<file path="src/rtl/gcd.sv">
// Subtractive-Euclid GCD engine: one subtraction per clock, START/DONE handshake.
// DONE pulses after edge k+N+2 (N subtractions), or k+1 when an operand is zero.
module gcd #(
  parameter int WIDTH = 8
) (
  input  logic             CLK,
  input  logic             RST_N,
  input  logic             START,
  input  logic [WIDTH-1:0] A,
  input  logic [WIDTH-1:0] B,
  output logic [WIDTH-1:0] Y,
  output logic             DONE,
  output logic             ERROR
);

  typedef enum logic [1:0] {IDLE, CALC, FIN} state_t;

  state_t           r_state, w_state_nxt;
  logic [WIDTH-1:0] r_x, w_x_nxt;
  logic [WIDTH-1:0] r_z, w_z_nxt;
  logic [WIDTH-1:0] r_y, w_y_nxt;
  logic             r_done, w_done_nxt;
  logic             r_err, w_err_nxt;
  logic             r_err_pend, w_err_pend_nxt;

  always_ff @(posedge CLK) begin
    if (!RST_N) begin
      r_state    <= IDLE;
      r_x        <= '0;
      r_z        <= '0;
      r_y        <= '0;
      r_done     <= 1'b0;
      r_err      <= 1'b0;
      r_err_pend <= 1'b0;
    end else begin
      r_state    <= w_state_nxt;
      r_x        <= w_x_nxt;
      r_z        <= w_z_nxt;
      r_y        <= w_y_nxt;
      r_done     <= w_done_nxt;
      r_err      <= w_err_nxt;
      r_err_pend <= w_err_pend_nxt;
    end
  end

  always_comb begin
    w_state_nxt    = r_state;
    w_x_nxt        = r_x;
    w_z_nxt        = r_z;
    w_y_nxt        = r_y;
    w_done_nxt     = 1'b0;
    w_err_nxt      = r_err;
    w_err_pend_nxt = r_err_pend;
    case (r_state)
      IDLE: begin
        if (START) begin
          w_x_nxt        = A;
          w_z_nxt        = B;
          w_y_nxt        = '0;
          w_err_nxt      = 1'b0;
          w_err_pend_nxt = (A == '0) || (B == '0);
          w_state_nxt    = ((A == '0) || (B == '0)) ? FIN : CALC;
        end
      end
      CALC: begin
        // Larger operand is always the minuend, so no underflow.
        if (r_x == r_z) begin
          w_y_nxt     = r_x;
          w_state_nxt = FIN;
        end else if (r_x > r_z) begin
          w_x_nxt = r_x - r_z;
        end else begin
          w_z_nxt = r_z - r_x;
        end
      end
      FIN: begin
        w_done_nxt  = 1'b1;
        w_state_nxt = IDLE;
        if (r_err_pend) begin
          w_err_nxt = 1'b1;
          w_y_nxt   = '0;
        end
      end
      default: w_state_nxt = IDLE;
    endcase
  end

  assign Y     = r_y;
  assign DONE  = r_done;
  assign ERROR = r_err;

endmodule

</file>
<file path="config.mk">
export PLATFORM = ihp-sg13g2
export DESIGN_NAME = gcd
export DESIGN_NICKNAME = d
export VERILOG_FILES = /design/src/rtl/gcd.sv
export SDC_FILE = /design/constraint.sdc
export NUM_CORES = 1
export LEC_CHECK = 0
export CAP_MARGIN = 20
export CORE_MARGIN = 25
export CORE_UTILIZATION = 41
export CTS_CLUSTER_DIAMETER = 60
export DETAILED_ROUTE_END_ITERATION = 10
export DONT_BUFFER_PORTS = 1
export SKIP_CTS_REPAIR_TIMING = 1
export SLEW_MARGIN = 25
export SYNTH_ARGS = -nofsm -noshare
export SYNTH_HDL_FRONTEND = slang
export SYNTH_SLANG_ARGS = --single-unit
</file>
<file path="constraint.sdc">
create_clock -name CLK -period 1.4 [get_ports CLK]
set_input_delay 0.14 -clock CLK [delete_from_list [all_inputs] [get_ports CLK]]
set_output_delay 0.14 -clock CLK [all_outputs]
set_load 0.02 [all_outputs]
</file>
### After elaboration in Yosys (flattened, before gate mapping)

Cells that the tools add are included.

* bits in writable memories: 0
* output and inout bits: 10
* bits in latches: 0
* input bits: 19
* ROM bits: 0
* bits in registers: 29
* memories: 0

* multipliers: 0
* multiplexer cells: 20
* add/subtract/negate cells: 2
* reductions and logical operators: 13
* bitwise logic cells: 0
* order comparisons: 1
* shift operators: 0
* eq/ne operators: 9
* divide/modulo/power cells: 0

Operators with widths (number)
* $mux W8: 9
* $pmux W8 S2: 2
* $pmux W8 S3: 1
* $logic_not A8 Y1: 2
* $sub A8 B8 Y8: 2
* $ne A2 B2 Y1 const B: 6
* $reduce_and A4 Y1: 3
* $eq A8 B8 Y1: 1
* $gt A8 B8 Y1: 1
* $mux W2: 3
* $pmux W2 S2: 1
* $reduce_and A2 Y1: 2
* $reduce_bool A2 Y1: 2
* $mux W1: 3
* $reduce_and A3 Y1: 1
* $reduce_bool A3 Y1: 1
* $eq A2 B1 Y1 const B: 1
* $eq A2 B2 Y1 const B: 1
* $logic_not A2 Y1: 1
* $pmux W1 S2: 1
* $logic_or A1 B1 Y1: 1

### Depth between registers and ports, before layout

Gate-level depths: netlist of the first run.

* word-level depth: 5
* depth in mapped cells: 10

### Least setup slack after synthesis of the first run

Ideal clock, no wire load.

* path type: register to register
* from: register r_z[5]
* to: register r_x[7]
* stages on the path, launching flop included: 11
* data required time: 1.273 ns
* buffers on the path: 3
* arrival: 1.282 ns
* slack: -0.009 ns
* period minus slack after synthesis: 1.409 ns
* library setup time: 0.127 ns
* path through: dfrbpq_1 > buf_8 > xnor2_1 > nand2_2 > nor4_2 > o21ai_1 > and2_1 > buf_4 > buf_8 > nand3b_1 > o21ai_1

* word-level cells in the longest chain between the ends: 4

Ends and longest elaborated chain
* start: declaration: RTL line 20 `logic [WIDTH-1:0] r_z, w_z_nxt;`
* start signal: assignment: RTL line 38 `r_z <= w_z_nxt;`
* $sub A8 B8 Y8: RTL line 71 `w_x_nxt = r_x - r_z;`
* $mux W8: RTL line 70 `end else if (r_x > r_z) begin`
* $mux W8: RTL line 67 `if (r_x == r_z) begin`
* $pmux W8 S2: RTL line 54 `case (r_state)`
* end signal: assignment: RTL line 37 `r_x <= w_x_nxt;`
* end: declaration: RTL line 19 `logic [WIDTH-1:0] r_x, w_x_nxt;`

Several ways; a longest one is shown, not always the timed one. The select of a mux whose other input is x is not followed.
A chain may end at the register's enable or synchronous reset.

### Worst setup path in the final report of the first run

* from: register r_z[5]
* to: register r_z[3]

* word-level cells in the longest chain between the ends: 3

Ends and longest elaborated chain (RTL line)
* $gt A8 B8 Y1 / $eq A8 B8 Y1 (equally long branches): 70, 67
* $ne A2 B2 Y1 (no line)
* $reduce_and A4 Y1 (no line) (*)

Every way passes the cells marked *; elsewhere a longest branch is shown, timed or not.

==> flow_summary.json, run 1 <==
{
  "p_sw_mw": 1.55,
  "finalNonFillerCells": 391,
  "postRouteAntennaNets": 0,
  "clock_latency_ns": 0.22,
  "outcome": "finished, violations left",
  "fanout_violations": 0,
  "cts_sinks": 29,
  "synthXorXnorAreaFrac": 0.0764,
  "portBuffers": 0,
  "critPathMaxFanout": 6,
  "post-route-period-util": 1.04,
  "min_from": "RST_N",
  "nWellTaps": 0,
  "gp_congestion": 0.514,
  "cts_buffer_depth": 2,
  "clk_pin_slew_ns": 0.04,
  "layout.nets": 409,
  "p_clk_frac": 0.107,
  "dp_cells": 364,
  "setup_tns_ns": -0.282,
  "endpoint_kind": "register",
  "reg2reg_from": "r_z[5]",
  "initial_core_util": 0.424,
  "ys_seq_area_frac": 0.340,
  "muxShareOfSynthArea": 0.0404,
  "vias_per_cell": 5.90,
  "postPlaceCellArea_sq_mm": 0.00456,
  "fin_area_sq_mm": 0.00497,
  "synth_cell_types": 33,
  "syn_area_sq_mm": 0.00418,
  "drtIter0Drc": 119,
  "grt_antenna_before_repair": 0,
  "syn2layout_area_growth_pct": 18.9,
  "core_area_sq_mm": 0.00986,
  "worstPathRequired_ns": 1.51,
  "p_seq_frac": 0.340,
  "period_needed_ns": 1.46,
  "violations": "negative setup slack",
  "grtUsageTotal": 0.0580,
  "overflow": 0,
  "die_y_microns": 151,
  "cts_root_buf": "buf_4",
  "crit_start": "r_z[5]",
  "syn_area_per_cell_sq_um": 14.1,
  "final_common_cell": "buf_1",
  "grt_pass1_vias": 2286,
  "cap_violations": 0,
  "hold_path_class": "in -> reg",
  "slowest_stage": "dfrbpq_2",
  "die_w_microns": 151,
  "p_int_mw": 2.73,
  "drt-wirelength-per-cell_microns": 24.6,
  "grt_max_degree": 18,
  "fmax_mhz": 685,
  "relSlewSlack": 0.908,
  "worst_slew_pin_slew_ns": 0.230,
  "cts_buffers": 9,
  "synth_compound_area_frac": 0.172,
  "ir_drop_uv": 8490,
  "combPwrFrac": 0.553,
  "setup_ws_ns": -0.0599,
  "htree_levels": 3,
  "layout_common_cells": "55 x buf_1, 29 x tiehi, 28 x o21ai_1, 28 x a21oi_1, 26 x nor2_1",
  "io_pins": 29,
  "arrival_ns": 1.57,
  "ys_warn_count": 1,
  "cts_tree": "built",
  "cp-start-kind": "register",
  "die_area_sq_mm": 0.0228,
  "synth-simple-area-share": 0.285,
  "clock_skew_ns": 0.0101,
  "finalSetupViolCount": 10,
  "p_per_area_mw_per_mm2": 862,
  "synthCells": 296,
  "vias": 2306,
  "drc": 0,
  "critPathTopFamily": "compound AO/OA/AOI/OAI gates",
  "synth_comb_area_leader": "simple AND/OR/NAND/NOR gates",
  "rsz0062_at_grt": "yes",
  "drt_wl_total_microns": 9630,
  "grt_pass1_wl_microns": 14300,
  "rows": 26,
  "antenna_cells": 0,
  "cp_slowest_stage_delay_ns": 0.21,
  "cp_num_buf_inv": 3,
  "drive_above_1_share": 0.159,
  "leakagePower_nw": 321,
  "critPathKind": "reg -> reg",
  "synth_seq_cells": 29,
  "dr.pass1.iters": 5,
  "path_cells": "xnor2_1 > nand2_2 > buf_1 > o21ai_1 > buf_1 > o21ai_1 > a21o_2 > buf_8 > mux2_1 > and2_1",
  "dpl.hpwl_microns": 7630,
  "switching_share": 0.363,
  "hold_viol_final": 0,
  "slew_viol_final": 0
}
-- per-stage QoR --
step                worst slack (ns)  total power [mW]  hold WS (ns)  utilization
floorplan                   -0.00374              3.02         0.264            -
global placement             -0.0395              3.49         0.246        0.462
detailed placement           -0.0557              3.51         0.244        0.462
CTS                          -0.0795              3.98        0.0116        0.477
global route                  -0.101              4.55      -0.00833        0.504
finish                       -0.0599              4.29       0.00855        0.504
-- final timing paths --
check        endpoint  slack [ns]  cells after the start
max            r_z[3]       -0.06                     10
min            r_z[3]       0.009                      1
max reg2reg    r_z[3]       -0.06                     10
min reg2reg     ERROR        0.30                      2
-- cells in the mapped netlist --
| cell | count | area [sq um] |
|---|---|---|
| buf_1 | 5 | 36.3 |
| dfrbpq_1 | 29 | 1420 |
| a21oi_2 | 2 | 29.0 |
| nand2_1 | 16 | 116 |
| buf_8 | 8 | 189 |
| or2_2 | 2 | 21.8 |
| buf_2 | 2 | 18.1 |
| tiehi | 1 | 7.26 |
| a22oi_1 | 6 | 65.1 |
| and3_1 | 1 | 12.7 |
| xnor2_1 | 12 | 174 |
| or4_1 | 2 | 29.0 |
| nand3b_1 | 4 | 50.8 |
| or2_1 | 2 | 18.1 |
| xor2_1 | 10 | 145 |
| mux2_1 | 6 | 109 |
| nand2_2 | 2 | 21.8 |
| a21o_1 | 3 | 38.1 |
| nor2_1 | 29 | 210 |
| nor2b_1 | 12 | 109 |
| nor4_1 | 13 | 142 |
| a21oi_1 | 32 | 290 |
| buf_4 | 2 | 29.0 |
| nor3_1 | 7 | 63.5 |
| a221oi_1 | 3 | 43.5 |
| nand2b_1 | 17 | 154 |
| nor4_2 | 2 | 43.5 |
| and2_1 | 6 | 54.4 |
| nand3_1 | 16 | 145 |
| inv_1 | 12 | 65.3 |
| dlygate4sd1_1 | 1 | 14.5 |
| mux2_2 | 3 | 59.9 |
| o21ai_1 | 28 | 254 |
-- layer usage --
metal,GRT usage,routed length (microns),up-vias,part of all wire
Metal1,-,-,1213,-
Metal5,0,0,-,0
Metal4,0.00802,528,0,0.055
Metal2,0.136,4950,1018,0.51
Metal3,0.0937,4150,75,0.43
-- area by class of cell --
class / instances / area [sq um]
repair buffers: 73 / 626
tie cells: 29 / 210
multi-input cells: 236 / 2480
inverters: 12 / 65.3
clock buffers: 9 / 131
flip-flops and latches: 29 / 1440
clock inverters: 3 / 16.3
fillers: 617 / 4890
-- registers in the layout (all words and copies together), names as in the netlist --
name,flops
Y,8
r_x,8
r_z,8
r_state,2
DONE,1
ERROR,1
r_err_pend,1
-- logic make-up (layout without fill, tap and decap cells) --
group / after synthesis / count (layout)
simple gates: 131 / 131
compound gates: 74 / 74
buf+inv: 30 / 97
flops: 29 / 29
xor+xnor: 22 / 22
mux: 9 / 9
other cells: 1 / 29
-- power groups by stage --
stage	registers (mW)	clock network [mW]	logic, mW
2_1_floorplan	1.46	0	1.56
3_3_place_gp	1.46	0	2.04
3_5_place_dp	1.46	0	2.05
4_1_cts	1.45	0.468	2.06
5_1_grt	1.48	0.511	2.56
6_report	1.46	0.458	2.37
-- worst reg2reg max path: cells and delay by family (launching register included) --
kind | cells | stage delay (ns)
muxes | 1 | 0.13
xor gates and xnor gates | 1 | 0.13
DFF | 1 | 0.21
buffers and inverters | 3 | 0.30
and+or+nand+nor | 2 | 0.18
AOI/OAI and AO/OA | 3 | 0.39
Note: power is estimated with default switching activity, not from simulation.
==> run 2: changes to the inputs <==
--- a/config.mk
+++ b/config.mk
@@ -6,11 +6,14 @@
 export NUM_CORES = 1
 export LEC_CHECK = 0
 export CAP_MARGIN = 20
+export CELL_PAD_IN_SITES_DETAIL_PLACEMENT = 0
+export CELL_PAD_IN_SITES_GLOBAL_PLACEMENT = 1
 export CORE_MARGIN = 25
 export CORE_UTILIZATION = 41
 export CTS_CLUSTER_DIAMETER = 60
 export DETAILED_ROUTE_END_ITERATION = 10
 export DONT_BUFFER_PORTS = 1
+export PLACE_DENSITY_LB_ADDON = 0.1
 export SKIP_CTS_REPAIR_TIMING = 1
 export SLEW_MARGIN = 25
 export SYNTH_ARGS = -nofsm -noshare
==> flow_summary.json, run 2 (synthesized netlist as in run 1, its figures left out) <==
{
  "outcome": "finished, violations left",
  "violations": "negative setup slack",
  "grt_max_degree": 18,
  "portBuffers": 0,
  "grtUsageTotal": 0.0608,
  "post-route-period-util": 1.04,
  "r2r_cells": 9,
  "dpl.hpwl_microns": 8030,
  "drt_wl_total_microns": 9880,
  "finalSetupViolCount": 9,
  "drtIter0Drc": 146,
  "period_needed_ns": 1.45,
  "fanout_violations": 0,
  "critPathMostFrequentCell": "o21ai_1",
  "hold_viol_final": 0,
  "cp_slowest_stage_delay_ns": 0.25,
  "fin_area_sq_mm": 0.00505,
  "gp_congestion": 0.505,
  "cts_tree": "built",
  "postRouteAntennaNets": 0,
  "layout.nets": 413,
  "rows": 26,
  "die_y_microns": 151,
  "dp_cells": 376,
  "pre_cts_ws_ns": -0.0771,
  "initial_core_util": 0.424,
  "layout_common_cells": "59 x buf_1, 29 x tiehi, 28 x o21ai_1",
  "grt_pass1_wl_microns": 15000,
  "vias": 2269,
  "nWellTaps": 0,
  "final_util": 0.512,
  "clock_skew_ns": 0.00808,
  "hold_depth": 1,
  "min_from": "RST_N",
  "slowest_stage": "dfrbpq_1",
  "drt-wirelength-per-cell_microns": 25.0,
  "syn2layout_area_growth_pct": 20.8,
  "rsz0062_at_grt": "yes",
  "cp-start-kind": "register",
  "critPathKind": "reg -> reg",
  "path_cells": "nor2b_1 > a21oi_1 > o21ai_1 > o21ai_1 > a21o_2 > buf_8 > buf_1 > and3_1 > nor2_2",
  "worst_slew_pin_slew_ns": 0.254,
  "final_common_cell": "buf_1",
  "cts_sinks": 29,
  "rrSetupSlack_ns": -0.05,
  "drc": 0,
  "clock_latency_ns": 0.21,
  "antenna_cells": 0,
  "worstPathRequired_ns": 1.49,
  "htree_levels": 3,
  "rr_endpoint": "r_z[5]",
  "vias_per_cell": 5.74,
  "setup_ws_ns": -0.0521,
  "finalNonFillerCells": 395,
  "dr.pass1.iters": 4,
  "leakagePower_nw": 314,
  "critPathMaxFanout": 5,
  "overflow": 0,
  "clk_pin_slew_ns": 0.04,
  "grt_pass1_vias": 2323,
  "postPlaceCellArea_sq_mm": 0.00470,
  "hold_path_class": "in -> reg",
  "core_area_sq_mm": 0.00986,
  "die_w_microns": 151,
  "fmax_mhz": 689,
  "min_to": "r_z[3]",
  "drive_above_1_share": 0.152,
  "cts_buffers": 9,
  "grt_antenna_before_repair": 0,
  "io_pins": 29,
  "relSlewSlack": 0.899,
  "slew_viol_final": 0,
  "ir_drop_uv": 5210,
  "endpoint_kind": "register",
  "reg2reg_from": "r_x[3]",
  "cts_buffer_depth": 2,
  "cap_violations": 0,
  "p_per_area_mw_per_mm2": 851,
  "die_area_sq_mm": 0.0228,
  "arrival_ns": 1.54,
  "cts_root_buf": "buf_4"
}
[run 2: worst max-delay path by stage]
stage / startpoint / endpoint / slack [ns] / cells after the start
after floorplan: r_x[5] / r_x[7] / -0.004 / 9
after global placement: r_x[2] / r_x[4] / -0.02 / 8
after detailed placement: r_z[5] / r_z[3] / -0.08 / 9
after CTS: r_z[5] / r_z[3] / -0.10 / 9
after global routing: r_x[4] / r_z[3] / -0.11 / 9
final: r_x[3] / r_z[5] / -0.05 / 9
[run 2: layout make-up]
| class | count | area (sq um) |
|---|---|---|
| fillers | 625 | 4810 |
| clock buffers | 9 | 131 |
| flip-flops and latches | 29 | 1430 |
| clock inverters | 3 | 16.3 |
| multi-input cells | 236 | 2500 |
| tie cells | 29 | 210 |
| inverters | 12 | 65.3 |
| repair buffers | 77 | 699 |
[run 2: critical path: cells and delay by family, from the launching register on]
kind            cells  cell delay [ns]
compound gates      4             0.58
simple gates        3             0.32
flops               1             0.25
buf+inv             2             0.16
[run 2: stage by stage]
step | hold WS, ns | setup TNS [ns] | power, mW
detailed placement | 0.246 | -0.336 | 3.62
global route | 0.00383 | -1.63 | 4.60
finish | 0.0172 | -0.208 | 4.30
CTS | 0.00939 | -0.752 | 4.10
global placement | 0.248 | -0.0610 | 3.62
floorplan | 0.264 | -0.00374 | 3.02
[run 2: power by group]
group	internal [mW]	switching [mW]
combinational	1.15	1.24
clock	0.241	0.218
sequential	1.34	0.104
[run 2: layer usage]
layer,GRT usage,vias to the layer above,routed length [microns]
Metal1,-,1221,-
Metal2,0.156,999,5440
Metal3,0.0942,49,4160
Metal4,0,0,278
Metal5,0,-,0
==> run 3: changes to the inputs <==
--- a/config.mk
+++ b/config.mk
@@ -9,7 +9,7 @@
 export CELL_PAD_IN_SITES_DETAIL_PLACEMENT = 0
 export CELL_PAD_IN_SITES_GLOBAL_PLACEMENT = 1
 export CORE_MARGIN = 25
-export CORE_UTILIZATION = 41
+export CORE_UTILIZATION = 33
 export CTS_CLUSTER_DIAMETER = 60
 export DETAILED_ROUTE_END_ITERATION = 10
 export DONT_BUFFER_PORTS = 1
==> flow_summary.json, run 3 (synthesized netlist as in run 1, its figures left out) <==
{
  "slew_viol_final": 0,
  "setup_ws_ns": -0.0705,
  "layout.nets": 422,
  "regArea_sq_mm": 0.00144,
  "finalSetupViolCount": 8,
  "multi_input_area_sq_mm": 0.00247,
  "endpoint_kind": "register",
  "syn2layout_area_growth_pct": 21.3,
  "postRouteAntennaNets": 0,
  "ir_drop_uv": 6410,
  "portBuffers": 0,
  "cts_root_buf": "buf_4",
  "critPathKind": "reg -> reg",
  "hold_viol_final": 0,
  "layout_common_cells": "73 x buf_1, 29 x tiehi, 28 x o21ai_1",
  "wl_metal3_microns": 4470,
  "fanout_violations": 0,
  "drive_above_1_share": 0.141,
  "r2r_cells": 10,
  "die_y_microns": 163,
  "worstPathRequired_ns": 1.51,
  "violations": "negative setup slack",
  "dpl.hpwl_microns": 8220,
  "clock_latency_ns": 0.22,
  "core_area_sq_mm": 0.0123,
  "cts_sinks": 29,
  "leakagePower_nw": 460,
  "gp_congestion": 0.535,
  "grt_pass1_vias": 2373,
  "pre_cts_ws_ns": -0.0878,
  "drc": 0,
  "final_common_cell": "buf_1",
  "cap_violations": 0,
  "die_w_microns": 163,
  "hold_depth": 1,
  "grt_max_degree": 18,
  "io_pins": 29,
  "grtUsageTotal": 0.0526,
  "cts_tree": "built",
  "outcome": "finished, violations left",
  "post-route-period-util": 1.05,
  "cts_buffers": 9,
  "rsz0062_at_grt": "yes",
  "drt_wl_total_microns": 9900,
  "p_total_mw": 4.29,
  "dr.pass1.iters": 4,
  "arrival_ns": 1.58,
  "die_area_sq_mm": 0.0264,
  "vias_per_cell": 5.68,
  "initial_core_util": 0.341,
  "antenna_cells": 0,
  "wl_metal2_microns": 5110,
  "overflow": 0,
  "rrSetupSlack_ns": -0.07,
  "p_per_area_mw_per_mm2": 846,
  "fillers": 827,
  "htree_levels": 3,
  "fmax_mhz": 680,
  "clock_skew_ns": 0.00494,
  "cts_buffer_depth": 2,
  "cp-start-kind": "register",
  "period_needed_ns": 1.47,
  "critPathMaxFanout": 6,
  "worst_slew_pin_slew_ns": 0.300,
  "vias": 2293,
  "metal4_length_microns": 306,
  "grt_pass1_wl_microns": 15300,
  "setup_tns_ns": -0.319,
  "rows": 29,
  "relSlewSlack": 0.880,
  "grt_antenna_before_repair": 0,
  "drtIter0Drc": 95,
  "drt-wirelength-per-cell_microns": 24.5,
  "nWellTaps": 0,
  "clk_pin_slew_ns": 0.04,
  "hold_path_class": "in -> reg"
}
-- run 3: stage by stage --
stage / std cells / hold WS, ns / util / area (sq um)
global route: 404 / 0.00417 / 0.414 / 5070
detailed placement: 382 / 0.252 / 0.386 / 4730
floorplan: 324 / 0.264 / - / 4380
finish: 404 / 0.00603 / 0.414 / 5070
global placement: 382 / 0.251 / 0.386 / 4730
CTS: 394 / 0.0114 / 0.398 / 4870
-- run 3: per-layer routing --
layer	GRT usage	up-vias	part of all wire
Metal1	-	1237	-
Metal3	0.0865	42	0.45
Metal2	0.129	1011	0.52
Metal5	0	-	0.0015
Metal4	0	3	0.031
-- run 3: final timing paths --
check / from / to
min reg2reg: r_err_pend / ERROR
max reg2reg: r_x[5] / r_z[3]
min: RST_N / r_z[3]
max: r_x[5] / r_z[3]
-- run 3: power breakdown --
part,internal [mW],switching [mW]
clock,0.241,0.223
combinational,1.15,1.20
sequential,1.35,0.123
-- run 3: layout make-up --
class / instances / area share
Clock buffer: 9 / 0.0258
Inverter: 12 / 0.0129
Timing Repair Buffer: 86 / 0.145
Clock inverter: 3 / 0.00322
Sequential cell: 29 / 0.284
Multi-Input combinational cell: 236 / 0.488
Tie cell: 29 / 0.0415
-- run 3: critical path: stages, from the launching register on --
cell,delay (ns)
dfrbpq_2,0.21
buf_8,0.08
xnor2_1,0.10
nand2_2,0.08
nor4_2,0.23
buf_1,0.13
o21ai_1,0.07
a21o_1,0.16
buf_8,0.10
mux2_1,0.13
and2_1,0.08
